**config.mk**
```make
export PLATFORM = asap7
export DESIGN_NAME = fifo_ctrl
export DESIGN_NICKNAME = d
export VERILOG_FILES = /design/src/rtl/fifo_pkg.sv /design/src/rtl/fifo_ctrl.sv
export SDC_FILE = /design/constraint.sdc
export NUM_CORES = 1
export LEC_CHECK = 0
export BUFFER_PORTS_ARGS = -buffer_cell BUFx2_ASAP7_75t_R
export CORE_UTILIZATION = 45
export CORNER = WC
export CTS_CLUSTER_SIZE = 16
export DETAILED_ROUTE_END_ITERATION = 6
export GPL_ROUTABILITY_DRIVEN = 0
export PLACE_DENSITY = 0.75
export SETUP_SLACK_MARGIN = 20.0
export SYNTH_ARGS = -nofsm -noshare
export SYNTH_HDL_FRONTEND = slang
export SYNTH_SLANG_ARGS = --single-unit
```
**constraint.sdc**
```tcl
# times in ps, capacitances in fF
create_clock -name clk -period 270 [get_ports clk]
set_input_delay 27 -clock clk [delete_from_list [all_inputs] [get_ports clk]]
set_output_delay 27 -clock clk [all_outputs]
set_load 10 [all_outputs]
```
**src/rtl/fifo_pkg.sv**
```systemverilog
// Shared FIFO types and helpers: default address width, sticky-error bundle, depth helper.
package fifo_pkg;

  localparam int FIFO_W = 2;

  typedef struct packed {
    logic overflow;
    logic underflow;
  } fifo_err_t;

  function automatic int depth(input int w);
    return 2 ** w;
  endfunction

endpackage

```
**src/rtl/fifo_ctrl.sv**
```systemverilog
// FIFO pointer/occupancy controller driving reg_file; flags decode from the registered count
// so they are glitch-free and always reflect post-edge state.
module fifo_ctrl
  import fifo_pkg::*;
#(
  parameter int W         = FIFO_W,
  parameter int AF_THRESH = 3,
  parameter int AE_THRESH = 1
) (
  input  logic         clk,
  input  logic         reset,
  input  logic         wr,
  input  logic         rd,
  input  logic         clr_err,
  output logic         wr_en,
  output logic [W-1:0] w_addr,
  output logic [W-1:0] r_addr,
  output logic         full,
  output logic         empty,
  output logic         almost_full,
  output logic         almost_empty,
  output logic [W:0]   count,
  output logic         overflow,
  output logic         underflow
);

  localparam int         DEPTH   = depth(W);
  localparam logic [W:0] DEPTH_C = (W+1)'(DEPTH);
  localparam logic [W:0] AF_C    = (W+1)'(AF_THRESH);
  localparam logic [W:0] AE_C    = (W+1)'(AE_THRESH);

  if (AF_THRESH < 1 || AF_THRESH > DEPTH) begin : g_af_range
    $error("fifo_ctrl: AF_THRESH out of range 1..DEPTH");
  end
  if (AE_THRESH < 0 || AE_THRESH > DEPTH - 1) begin : g_ae_range
    $error("fifo_ctrl: AE_THRESH out of range 0..DEPTH-1");
  end

  logic [W-1:0] w_ptr, r_ptr;
  logic [W:0]   cnt;
  fifo_err_t    err;
  logic         push_ok, pop_ok;

  assign full         = (cnt == DEPTH_C);
  assign empty        = (cnt == '0);
  assign almost_full  = (cnt >= AF_C);
  assign almost_empty = (cnt <= AE_C);

  assign push_ok = wr & ~full;
  assign pop_ok  = rd & ~empty;

  always_ff @(posedge clk or posedge reset) begin
    if (reset) begin
      w_ptr <= '0;
      r_ptr <= '0;
      cnt   <= '0;
      err   <= '0;
    end else begin
      if (push_ok) w_ptr <= w_ptr + W'(1);
      if (pop_ok)  r_ptr <= r_ptr + W'(1);
      case ({push_ok, pop_ok})
        2'b10:   cnt <= cnt + (W+1)'(1);
        2'b01:   cnt <= cnt - (W+1)'(1);
        default: cnt <= cnt;
      endcase
      // A fresh error in the same cycle as clr_err must not be lost.
      err.overflow  <= (wr & full)  | (err.overflow  & ~clr_err);
      err.underflow <= (rd & empty) | (err.underflow & ~clr_err);
    end
  end

  assign wr_en     = push_ok;
  assign w_addr    = w_ptr;
  assign r_addr    = r_ptr;
  assign count     = cnt;
  assign overflow  = err.overflow;
  assign underflow = err.underflow;

endmodule

```
==> Implementation_results.wiki, run 1 <==
{| class="wikitable"
! Metric !! Value
|-
| Number of I/O pins || 19
|-
| Row count || 15
|-
| Number of nets with antenna violations after detailed routing || 0
|-
| Number of detailed-routing iterations run before antenna repair || 2
|-
| Largest area contributor in the synthesized netlist || DFFASRHQNx1_ASAP7_75t_R
|-
| Setup repair after global routing missed its margin || yes
|-
| Vias || 727
|-
| Critical setup path kind || reg2out
|-
| Final WL || 199 µm
|-
| Clock Tree Buf Depth || 2
|-
| Fraction of registers with async set/reset || 100.0%
|-
| Total setup violations reported at the end of the flow || 15
|-
| Max-slew headroom || 62.33%
|-
| Cell leakage power || 181.3 nW
|-
| Number of sinks on the clock net || 9
|-
| Synthesis Warnings || 1
|-
| Vias in the first global route || 681
|-
| CP Data Arrival Time || 313 ps
|-
| Status || finished with violations
|-
| Detailed-route DRC error count || 0
|-
| CP max FO || 4
|-
| Clk Latency, worst-skew pair || 56 ps
|-
| Chip height || 6.205 µm
|-
| Total count of hold-check failures in the final report || 0
|-
| Share of synthesized area occupied by flip-flops and latches || 42.86%
|-
| Worst EP required || 243 ps
|-
| Worst setup skew after layout || 4.136 ps
|-
| Clock tree from TritonCTS || done
|-
| Fraction of post-synthesis cell area in the top cell type by area || 42.86%
|-
| Post-synthesis simple-gate area fraction || 20.15%
|-
| Area fraction in compound gates after synthesis || 13.74%
|-
| Placeable core region || 16.84 µm²
|-
| Max rail drop VDD || 8.164 mV
|-
| Number of port buffers || 18
|-
| Share of layout cells above drive strength 1 || 60.36%
|-
| Non-filler cells in the finished layout || 141
|-
| Failing checks || setup timing
|-
| Post-DR vias/cell || 5.156
|-
| Detailed placer's ending HPWL || 117.8 µm
|-
| Global routing usage summed across all routing layers || 6.887%
|-
| Max Clk Rate || 2942 MHz
|-
| Final Max Tran Viols || 0
|-
| Most common library cell in the layout ignoring fill and taps || BUFx2_ASAP7_75t_R
|-
| Post-placement cell count || 118
|-
| Largest net degree at the start of global routing || 10
|-
| Period utilization || 125.9%
|-
| Area growth from synthesis to layout || 80.40%
|-
| Launching element type of the critical path || flip-flop
|-
| Post-synthesis share of cell area spent on full adders, half adders and majority gates || 0%
|-
| Flop and latch count out of synthesis || 9
|-
| Total power || 0.3749 mW
|-
| Number of nets in the layout || 117
|-
| Highest-count cells in the layout ignoring fill and taps || BUFx2_ASAP7_75t_R (23), BUFx6f_ASAP7_75t_R (13), DFFASRHQNx1_ASAP7_75t_R (9), TIEHIx1_ASAP7_75t_R (9), INVx1_ASAP7_75t_R (7)
|-
| Clock-pin slew of the registers on the worst-case setup and hold paths || 29 ps
|-
| Most frequently used flop master after synthesis || DFFASRHQNx1_ASAP7_75t_R
|-
| Grt ovf || 0
|-
| Starting density of the core || 47.27%
|-
| Post-layout worst setup margin || -69.89 ps
|-
| XOR/XNOR share of the synthesized area || 8.608%
|-
| Nature of the critical path endpoint || output port
|-
| Htree depth || 1
|-
| Largest family of logic cells by synthesized area || simple AND/OR/NAND/NOR gates
|-
| Total power per unit cell area || 26110 nW/µm²
|-
| Antenna diodes || 0
|-
| Max-capacitance violation count || 0
|-
| Average wire per cell in the routed design || 1.411 µm
|-
| Syn Inst Count || 59
|-
| DRC marker count from the first detailed-route iteration || 7
|-
| Number of distinct library cell variants in the gate-level netlist after synthesis || 23
|-
| Mean instance size in the synthesized netlist || 0.1349 µm²
|-
| Global-route wire length before repair || 310 µm
|-
| Synthesized area || 7.961 µm²
|-
| Die outline area || 38.50 µm²
|-
| Number of buffers created by CTS || 3
|-
| Min-delay worst type || in2reg
|-
| Horizontal die dimension || 6.205 µm
|-
| Minimum clock period || 339.9 ps
|-
| Leading post-synthesis cells by cell area || DFFASRHQNx1_ASAP7_75t_R (43%), XNOR2x1_ASAP7_75t_R (6.6%), INVx1_ASAP7_75t_R (5.5%)
|-
| Worst slack at placement || -36.95 ps
|-
| Cell chosen for the clock root || BUFx2_ASAP7_75t_R
|-
| Slew at the pin with the worst max-slew slack || 120.5 ps
|}
==> flip-flops by register name (all words and copies together) (netlist names) <==
name,flops
count,3
r_addr,2
w_addr,2
overflow,1
underflow,1
==> path summary, 6_finish.rpt <==
check,to,from,slack [ps],cells past startpoint
max in group asynchronous,count[1],reset,217,3
hold / removal,overflow,clr_err,9,3
min in group asynchronous,underflow,reset,21,3
setup reg to reg,w_addr[0],count[2],-53,5
setup / recovery,wr_en,count[0],-70,4
hold reg to reg,r_addr[1],r_addr[1],104,2
==> per-layer routing <==
| layer | GRT usage [%] | vias to the layer above | wire (µm) |
|---|---|---|---|
| M1 | - | 276 | - |
| M2 | 13.53 | 392 | 66 |
| M3 | 14.27 | 51 | 105 |
| M4 | 2.693 | 8 | 19 |
| M5 | 3.241 | 0 | 7 |
| M6 | 0 | 0 | 0 |
| M7 | 0 | - | 0 |
==> cells by family after synthesis <==
group,Yosys count
other cells,1
compound gates,10
buf+inv,18
xor+xnor,4
flops,9
simple gates,17
==> critical path: stages (launching register included) <==
cell and delay, ps:
DFFASRHQNx1_ASAP7_75t_R 101, INVx3_ASAP7_75t_R 18, OR3x1_ASAP7_75t_R 60, AND2x6_ASAP7_75t_R 45, BUFx12f_ASAP7_75t_R 30
==> synthesized netlist by cell type, types with 2 or more instances <==
cell and number:
INVx3_ASAP7_75t_R 3, BUFx3_ASAP7_75t_R 3, AND2x2_ASAP7_75t_R 4, INVx1_ASAP7_75t_R 10, AND3x1_ASAP7_75t_R 3, DFFASRHQNx1_ASAP7_75t_R 9
AO21x1_ASAP7_75t_R 4, XNOR2x1_ASAP7_75t_R 3, OR3x1_ASAP7_75t_R 4, OAI22x1_ASAP7_75t_R 2, AND3x2_ASAP7_75t_R 2
==> where the power goes <==
| group | total, mW | internal, mW | switching [mW] |
|---|---|---|---|
| Combinational | 0.291 | 0.138 | 0.153 |
| Sequential | 0.0618 | 0.0514 | 0.0103 |
| Clock | 0.0224 | 0.0117 | 0.0108 |
==> per-stage QoR <==
| step | hold WS (ps) | TNS, ps | utilization [%] | instance area [µm²] |
|---|---|---|---|---|
| after detailed placement | 46.40 | -212.8 | 63.90 | 10.76 |
| after floorplan | 16.64 | -583.8 | - | 8.529 |
| final | 8.797 | -617.7 | 85.28 | 14.36 |
| after global placement | 46.44 | -191.6 | 63.90 | 10.76 |
| after CTS | 4.778 | -578.8 | 81.65 | 13.75 |
| after global routing | 8.213 | -755.4 | 85.28 | 14.36 |
==> layout make-up <==
type	instances	area [µm²]
fillers	72	2.479
multi-input cells	31	3.528
well taps	30	0.8748
clock buffers	4	0.2916
repair buffers	44	5.088
tie cells	9	0.3937
flip-flops and latches	9	3.412
inverters	14	0.7727
==> timing repair <==
item,4_1_cts,5_1_grt
hold buffers,2,0
gates resized for setup,54,12
hold endpoints to repair,11,0
setup buffers,13,6
pin swaps,4,2
endpoints found under the setup margin,23,23
Note: power is estimated with default switching activity, not from simulation.
==> inputs of run 2 (changes only) <==
--- a/config.mk
+++ b/config.mk
@@ -13,6 +13,7 @@
 export GPL_ROUTABILITY_DRIVEN = 0
 export PLACE_DENSITY = 0.75
 export SETUP_SLACK_MARGIN = 20.0
+export SKIP_LAST_GASP = 1
 export SYNTH_ARGS = -nofsm -noshare
 export SYNTH_HDL_FRONTEND = slang
 export SYNTH_SLANG_ARGS = --single-unit
==> run 2 against run 1 <==
Net effect:
- the flow still finishes with violations (setup timing)
- total power is essentially flat
- global-route usage barely moved
- clock power about the same
- register-to-register slack got worse by 3 ps
- largest cell class unchanged
- highest routed layer unchanged
==> Implementation_results.wiki, run 2 (synthesized netlist as in run 1, its figures left out) <==
{| class="wikitable"
! Metric !! Value
|-
| Number of port buffers || 18
|-
| Max-slew headroom || 62.28%
|-
| Post-layout worst setup margin || -71.94 ps
|-
| Worst EP required || 243 ps
|-
| Most common library cell in the layout ignoring fill and taps || BUFx2_ASAP7_75t_R
|-
| Horizontal die dimension || 6.205 µm
|-
| Minimum clock period || 341.9 ps
|-
| Max-capacitance violation count || 0
|-
| Die outline area || 38.50 µm²
|-
| DRC marker count from the first detailed-route iteration || 12
|-
| Fraction of the core area covered by cells at the end of the flow || 85.28%
|-
| Setup repair after global routing missed its margin || yes
|-
| Largest net degree at the start of global routing || 10
|-
| Terminus of the critical flop-to-flop path || w_addr[0]
|-
| Antenna diodes || 0
|-
| Chip height || 6.205 µm
|-
| Non-filler cells in the finished layout || 141
|-
| Final Max Tran Viols || 0
|-
| Max Clk Rate || 2925 MHz
|-
| Number of buffers created by CTS || 3
|-
| Largest delay contributor family on the critical path || simple AND/OR/NAND/NOR gates
|-
| Number of flip-flops under the largest register name || 3
|-
| Row count || 15
|-
| M2 Routed Length || 65 µm
|-
| Worst setup skew after layout || 3.329 ps
|-
| Grt ovf || 0
|-
| CP max FO || 4
|-
| Startpoint of the worst register-to-register path || count[2]
|-
| Crit path buf inv count || 2
|-
| CP Data Arrival Time || 315 ps
|-
| Area growth from synthesis to layout || 80.40%
|-
| Cell leakage power || 181.3 nW
|-
| Critical path startpoint || count[0]
|-
| Highest-count cells in the layout ignoring fill and taps || BUFx2_ASAP7_75t_R (23), BUFx6f_ASAP7_75t_R (13), DFFASRHQNx1_ASAP7_75t_R (9), TIEHIx1_ASAP7_75t_R (9), INVx1_ASAP7_75t_R (7)
|-
| Clock-pin slew of the registers on the worst-case setup and hold paths || 27 ps
|-
| Number of detailed-routing iterations run before antenna repair || 3
|-
| Hold Path Sink || overflow
|-
| Slew at the pin with the worst max-slew slack || 120.7 ps
|-
| Share of layout cells above drive strength 1 || 60.36%
|-
| Clock tree from TritonCTS || done
|-
| Vias || 710
|-
| Final WL || 200 µm
|-
| Total power || 0.3753 mW
|-
| Number of nets with antenna violations after detailed routing || 0
|-
| Post-placement cell count || 118
|-
| Vias in the first global route || 680
|-
| Count of cells along the worst register-to-register path || 5
|-
| Placeable core region || 16.84 µm²
|-
| Total power per unit cell area || 26130 nW/µm²
|-
| Htree depth || 1
|-
| Critical setup path kind || reg2out
|-
| Cell chosen for the clock root || BUFx2_ASAP7_75t_R
|-
| Status || finished with violations
|-
| Slowest CP cell || DFFASRHQNx1_ASAP7_75t_R
|-
| Number of nets in the layout || 117
|-
| Period utilization || 126.6%
|-
| Failing checks || setup timing
|-
| Global routing usage summed across all routing layers || 6.866%
|-
| Total count of hold-check failures in the final report || 0
|-
| Detailed-route DRC error count || 0
|-
| M3 WL post-DR || 108 µm
|-
| Clk Latency, worst-skew pair || 56 ps
|-
| Cell-by-cell trace of the critical path || INVx3, OR3x1, AND2x6, BUFx12f
|-
| Clock Tree Buf Depth || 2
|-
| Min-delay worst type || in2reg
|-
| Global-route wire length before repair || 309 µm
|-
| Hold Path Cell Cnt || 3
|-
| Worst stage delay on the critical path || 101 ps
|-
| Total setup violations reported at the end of the flow || 15
|-
| Average wire per cell in the routed design || 1.418 µm
|-
| Nature of the critical path endpoint || output port
|-
| Starting density of the core || 47.27%
|-
| Detailed placer's ending HPWL || 117.8 µm
|-
| Worst setup slack for register-to-register paths || -55 ps
|-
| Max rail drop VDD || 8.800 mV
|-
| Wire length on M4 || 19 µm
|-
| Post-DR vias/cell || 5.035
|-
| Startpoint of the most critical hold path || clr_err
|-
| Number of sinks on the clock net || 9
|-
| Launching element type of the critical path || flip-flop
|-
| Number of I/O pins || 19
|}
run 2: worst max-delay path by stage:
stage / end / slack [ps] / cells past startpoint
floorplan: w_addr[0] / -83 / 4
global placement: r_addr[1] / -30 / 4
detailed placement: r_addr[1] / -37 / 4
CTS: almost_full / -66 / 4
global route: wr_en / -81 / 4
finish: wr_en / -72 / 4
run 2: report_power, final:
part / switching [mW] / internal (mW) / total (mW)
clock: 0.0107 / 0.0116 / 0.0224
sequential: 0.0104 / 0.0514 / 0.0619
combinational: 0.153 / 0.138 / 0.291
total: 0.174 / 0.201 / 0.375
run 2: through the flow:
| step | hold slack [ps] | setup WS, ps | area [µm²] | setup TNS, ps |
|---|---|---|---|---|
| 6_report | 8.036 | -71.94 | 14.36 | -644.3 |
| 5_1_grt | 7.105 | -81.24 | 14.36 | -790.0 |
| 4_1_cts | 4.778 | -65.88 | 13.69 | -593.8 |
| 3_5_place_dp | 46.40 | -36.95 | 10.76 | -212.8 |
| 3_3_place_gp | 46.44 | -29.77 | 10.76 | -191.6 |
| 2_1_floorplan | 16.64 | -82.68 | 8.529 | -583.8 |
run 2: layout make-up:
class	instances	area, µm²
multi-input cells	31	3.528
clock buffers	4	0.2916
flip-flops and latches	9	3.412
inverters	14	0.7727
well taps	30	0.8748
fillers	73	2.479
tie cells	9	0.3937
repair buffers	44	5.088
run 2: tightest hold or removal path: stages:
cell and delay, ps:
BUFx2_ASAP7_75t_R 20, BUFx2_ASAP7_75t_R 28, OAI22x1_ASAP7_75t_R 14
run 2: layer usage:
metal	GRT usage, %	part of all wire (%)	up-vias
M1	-	-	276
M2	13.43	33	377
M3	14.27	54	49
M4	2.693	9.5	8
M5	3.241	3.0	0
M6	0	0	0
M7	0	0	-
run 2: timing repair:
item / 4_1_cts / 5_1_grt
setup endpoints to repair: 23 / 23
endpoints found under the hold margin: 11 / 0
gates resized for setup: 52 / 15
setup buffers: 13 / 6
pin swaps: 4 / 4
hold buffers: 2 / 0
==> inputs of run 3 (changes only) <==
--- a/config.mk
+++ b/config.mk
@@ -11,7 +11,7 @@
 export CTS_CLUSTER_SIZE = 16
 export DETAILED_ROUTE_END_ITERATION = 6
 export GPL_ROUTABILITY_DRIVEN = 0
-export PLACE_DENSITY = 0.75
+export PLACE_DENSITY = 0.8
 export SETUP_SLACK_MARGIN = 20.0
 export SKIP_LAST_GASP = 1
 export SYNTH_ARGS = -nofsm -noshare
==> run 3 against run 2 <==
Net effect:
- the flow still finishes with violations (setup timing)
- clock skew increased by 0.98 ps
- combinational power increased by 1%
- via count increased by 6.3%
- flip-flop and latch count unchanged
- global-route usage increased by 0.12 points
- clock-buffer cell count unchanged
- design area increased by 0.91%
- hold slack got worse by 4.8 ps
- non-clock buffer count decreased by 2
- critical path depth unchanged
- sequential share of layout area decreased by 0.22 points
- clock power increased by 3%
- critical endpoint unchanged
==> Implementation_results.wiki, run 3 (synthesized netlist as in run 1, its figures left out) <==
{| class="wikitable"
! Metric !! Value
|-
| Clk Latency, worst-skew pair || 58 ps
|-
| Number of nets with antenna violations after detailed routing || 0
|-
| Worst setup skew after layout || 4.311 ps
|-
| Cell chosen for the clock root || BUFx2_ASAP7_75t_R
|-
| Cell Area, Placed || 10.88 µm²
|-
| Post-layout worst setup margin || -68.72 ps
|-
| Number of flip-flops under the largest register name || 3
|-
| Htree depth || 1
|-
| Total setup violations reported at the end of the flow || 17
|-
| Max-capacitance violation count || 0
|-
| Total count of hold-check failures in the final report || 0
|-
| Vias || 755
|-
| Setup repair after global routing missed its margin || yes
|-
| Highest-count cells in the layout ignoring fill and taps || BUFx2_ASAP7_75t_R (22), BUFx6f_ASAP7_75t_R (14), DFFASRHQNx1_ASAP7_75t_R (9), TIEHIx1_ASAP7_75t_R (9), INVx1_ASAP7_75t_R (7)
|-
| Worst stage delay on the critical path || 102 ps
|-
| Antenna diodes || 0
|-
| Placeable core region || 16.84 µm²
|-
| Hold Path Cell Cnt || 3
|-
| Detailed placer's ending HPWL || 119.4 µm
|-
| Post-DR vias/cell || 5.432
|-
| Starting density of the core || 47.27%
|-
| Launching element type of the critical path || flip-flop
|-
| Total power per unit cell area || 26200 nW/µm²
|-
| Final WL || 206 µm
|-
| Global-route wire length before repair || 322 µm
|-
| Clock tree from TritonCTS || done
|-
| Clock-pin slew of the registers on the worst-case setup and hold paths || 31 ps
|-
| Status || finished with violations
|-
| Number of port buffers || 18
|-
| Vias in the first global route || 693
|-
| Final Max Tran Viols || 0
|-
| Number of I/O pins || 19
|-
| Terminus of the critical flop-to-flop path || w_addr[1]
|-
| Most common library cell in the layout ignoring fill and taps || BUFx2_ASAP7_75t_R
|-
| Critical setup path kind || reg2out
|-
| Number of detailed-routing iterations run before antenna repair || 2
|-
| Clock Tree Buf Depth || 2
|-
| Horizontal die dimension || 6.205 µm
|-
| CP max FO || 4
|-
| Fraction of the core area covered by cells at the end of the flow || 86.06%
|-
| Number of nets in the layout || 115
|-
| Grt ovf || 0
|-
| Nature of the critical path endpoint || output port
|-
| Number of fillers in the final layout || 59
|-
| Detailed-route DRC error count || 0
|-
| M2 Routed Length || 70 µm
|-
| Global routing usage summed across all routing layers || 6.991%
|-
| Row count || 15
|-
| Startpoint of the worst register-to-register path || count[1]
|-
| Highest signal layer in the routed design || M5
|-
| Largest delay contributor family on the critical path || simple AND/OR/NAND/NOR gates
|-
| Worst setup slack for register-to-register paths || -53 ps
|-
| Cell-by-cell trace of the critical path || INVx3, OR3x1, AND2x6, BUFx12f
|-
| Cell leakage power || 196.2 nW
|-
| Largest net degree at the start of global routing || 10
|-
| Wire length on M4 || 20 µm
|-
| Area growth from synthesis to layout || 82.04%
|-
| Slowest CP cell || DFFASRHQNx1_ASAP7_75t_R
|-
| M3 WL post-DR || 109 µm
|-
| Chip height || 6.205 µm
|-
| Max rail drop VDD || 10.86 mV
|-
| Period utilization || 125.5%
|-
| Crit path buf inv count || 2
|-
| Slew at the pin with the worst max-slew slack || 121.8 ps
|-
| Average wire per cell in the routed design || 1.482 µm
|-
| Finished layout cell area || 14.49 µm²
|-
| Hold Path Sink || underflow
|-
| Number of sinks on the clock net || 9
|-
| Count of cells along the worst register-to-register path || 6
|-
| Total power || 0.3798 mW
|-
| Worst EP required || 243 ps
|-
| Failing checks || setup timing
|-
| CP Data Arrival Time || 312 ps
|-
| Share of layout cells above drive strength 1 || 59.63%
|-
| Minimum clock period || 338.7 ps
|-
| Number of buffers created by CTS || 3
|-
| Die outline area || 38.50 µm²
|-
| Startpoint of the most critical hold path || clr_err
|-
| Min-delay worst type || in2reg
|-
| Max Clk Rate || 2952 MHz
|-
| DRC marker count from the first detailed-route iteration || 6
|-
| Max-slew headroom || 61.94%
|}
## run 3: changes by cell type in the layout (fill, tap and decap cells not counted), sizes merged
cell  previous run  this run
BUF             48        46
## run 3: per-layer routing
| layer | vias to the layer above | GRT usage (%) |
|---|---|---|
| M3 | 53 | 14.45 |
| M4 | 7 | 2.459 |
| M1 | 270 | - |
| M6 | 0 | 0 |
| M5 | 0 | 2.641 |
| M7 | - | 0 |
| M2 | 425 | 14.62 |
## run 3: worst max-delay path by stage
stage | start | depth (start not counted) | to | slack, ps
floorplan | count[1] | 4 | w_addr[0] | -83
global placement | count[1] | 4 | r_addr[1] | -31
detailed placement | count[1] | 4 | r_addr[1] | -33
CTS | count[0] | 4 | wr_en | -64
global route | count[0] | 4 | wr_en | -77
finish | count[0] | 4 | wr_en | -69
## run 3: power by group
group	switching, mW	internal (mW)
combinational	0.155	0.140
clock	0.0115	0.0117
sequential	0.00984	0.0514
total	0.176	0.203
## run 3: final cells by class
class / count / area [µm²] / area share, %
well taps: 30 / 0.8748 / 6.036
multi-input cells: 31 / 3.791 / 26.16
clock buffers: 4 / 0.2916 / 2.012
flip-flops and latches: 9 / 3.412 / 23.54
tie cells: 9 / 0.3937 / 2.716
repair buffers: 42 / 4.928 / 34.00
inverters: 14 / 0.8019 / 5.533
## run 3: worst reg2reg max path, stage by stage, from the launching register on
cell,delay [ps]
DFFASRHQNx1_ASAP7_75t_R,108
INVx3_ASAP7_75t_R,20
OR3x1_ASAP7_75t_R,40
BUFx2_ASAP7_75t_R,37
BUFx3_ASAP7_75t_R,24
AND3x4_ASAP7_75t_R,36
XNOR2x1_ASAP7_75t_R,31
## run 3: through the flow
| step | setup slack (ps) | setup TNS (ps) | cells | hold slack (ps) |
|---|---|---|---|---|
| 5_1_grt | -76.75 | -746.5 | 139 | 4.034 |
| 6_report | -68.72 | -622.7 | 139 | 3.241 |
| 2_1_floorplan | -82.68 | -583.8 | 67 | 16.64 |
| 3_5_place_dp | -32.51 | -171.1 | 119 | 47.01 |
| 4_1_cts | -64.05 | -524.6 | 135 | 4.866 |
| 3_3_place_gp | -30.77 | -150.2 | 119 | 46.65 |
## run 3: what timing repair did
item / in CTS / in global routing
endpoints found under the setup margin: 23 / 23
setup buffers: 10 / 4
hold buffers: 2 / 0
pin swaps: 6 / 1
resized for setup: 55 / 10
endpoints found under the hold margin: 11 / 0
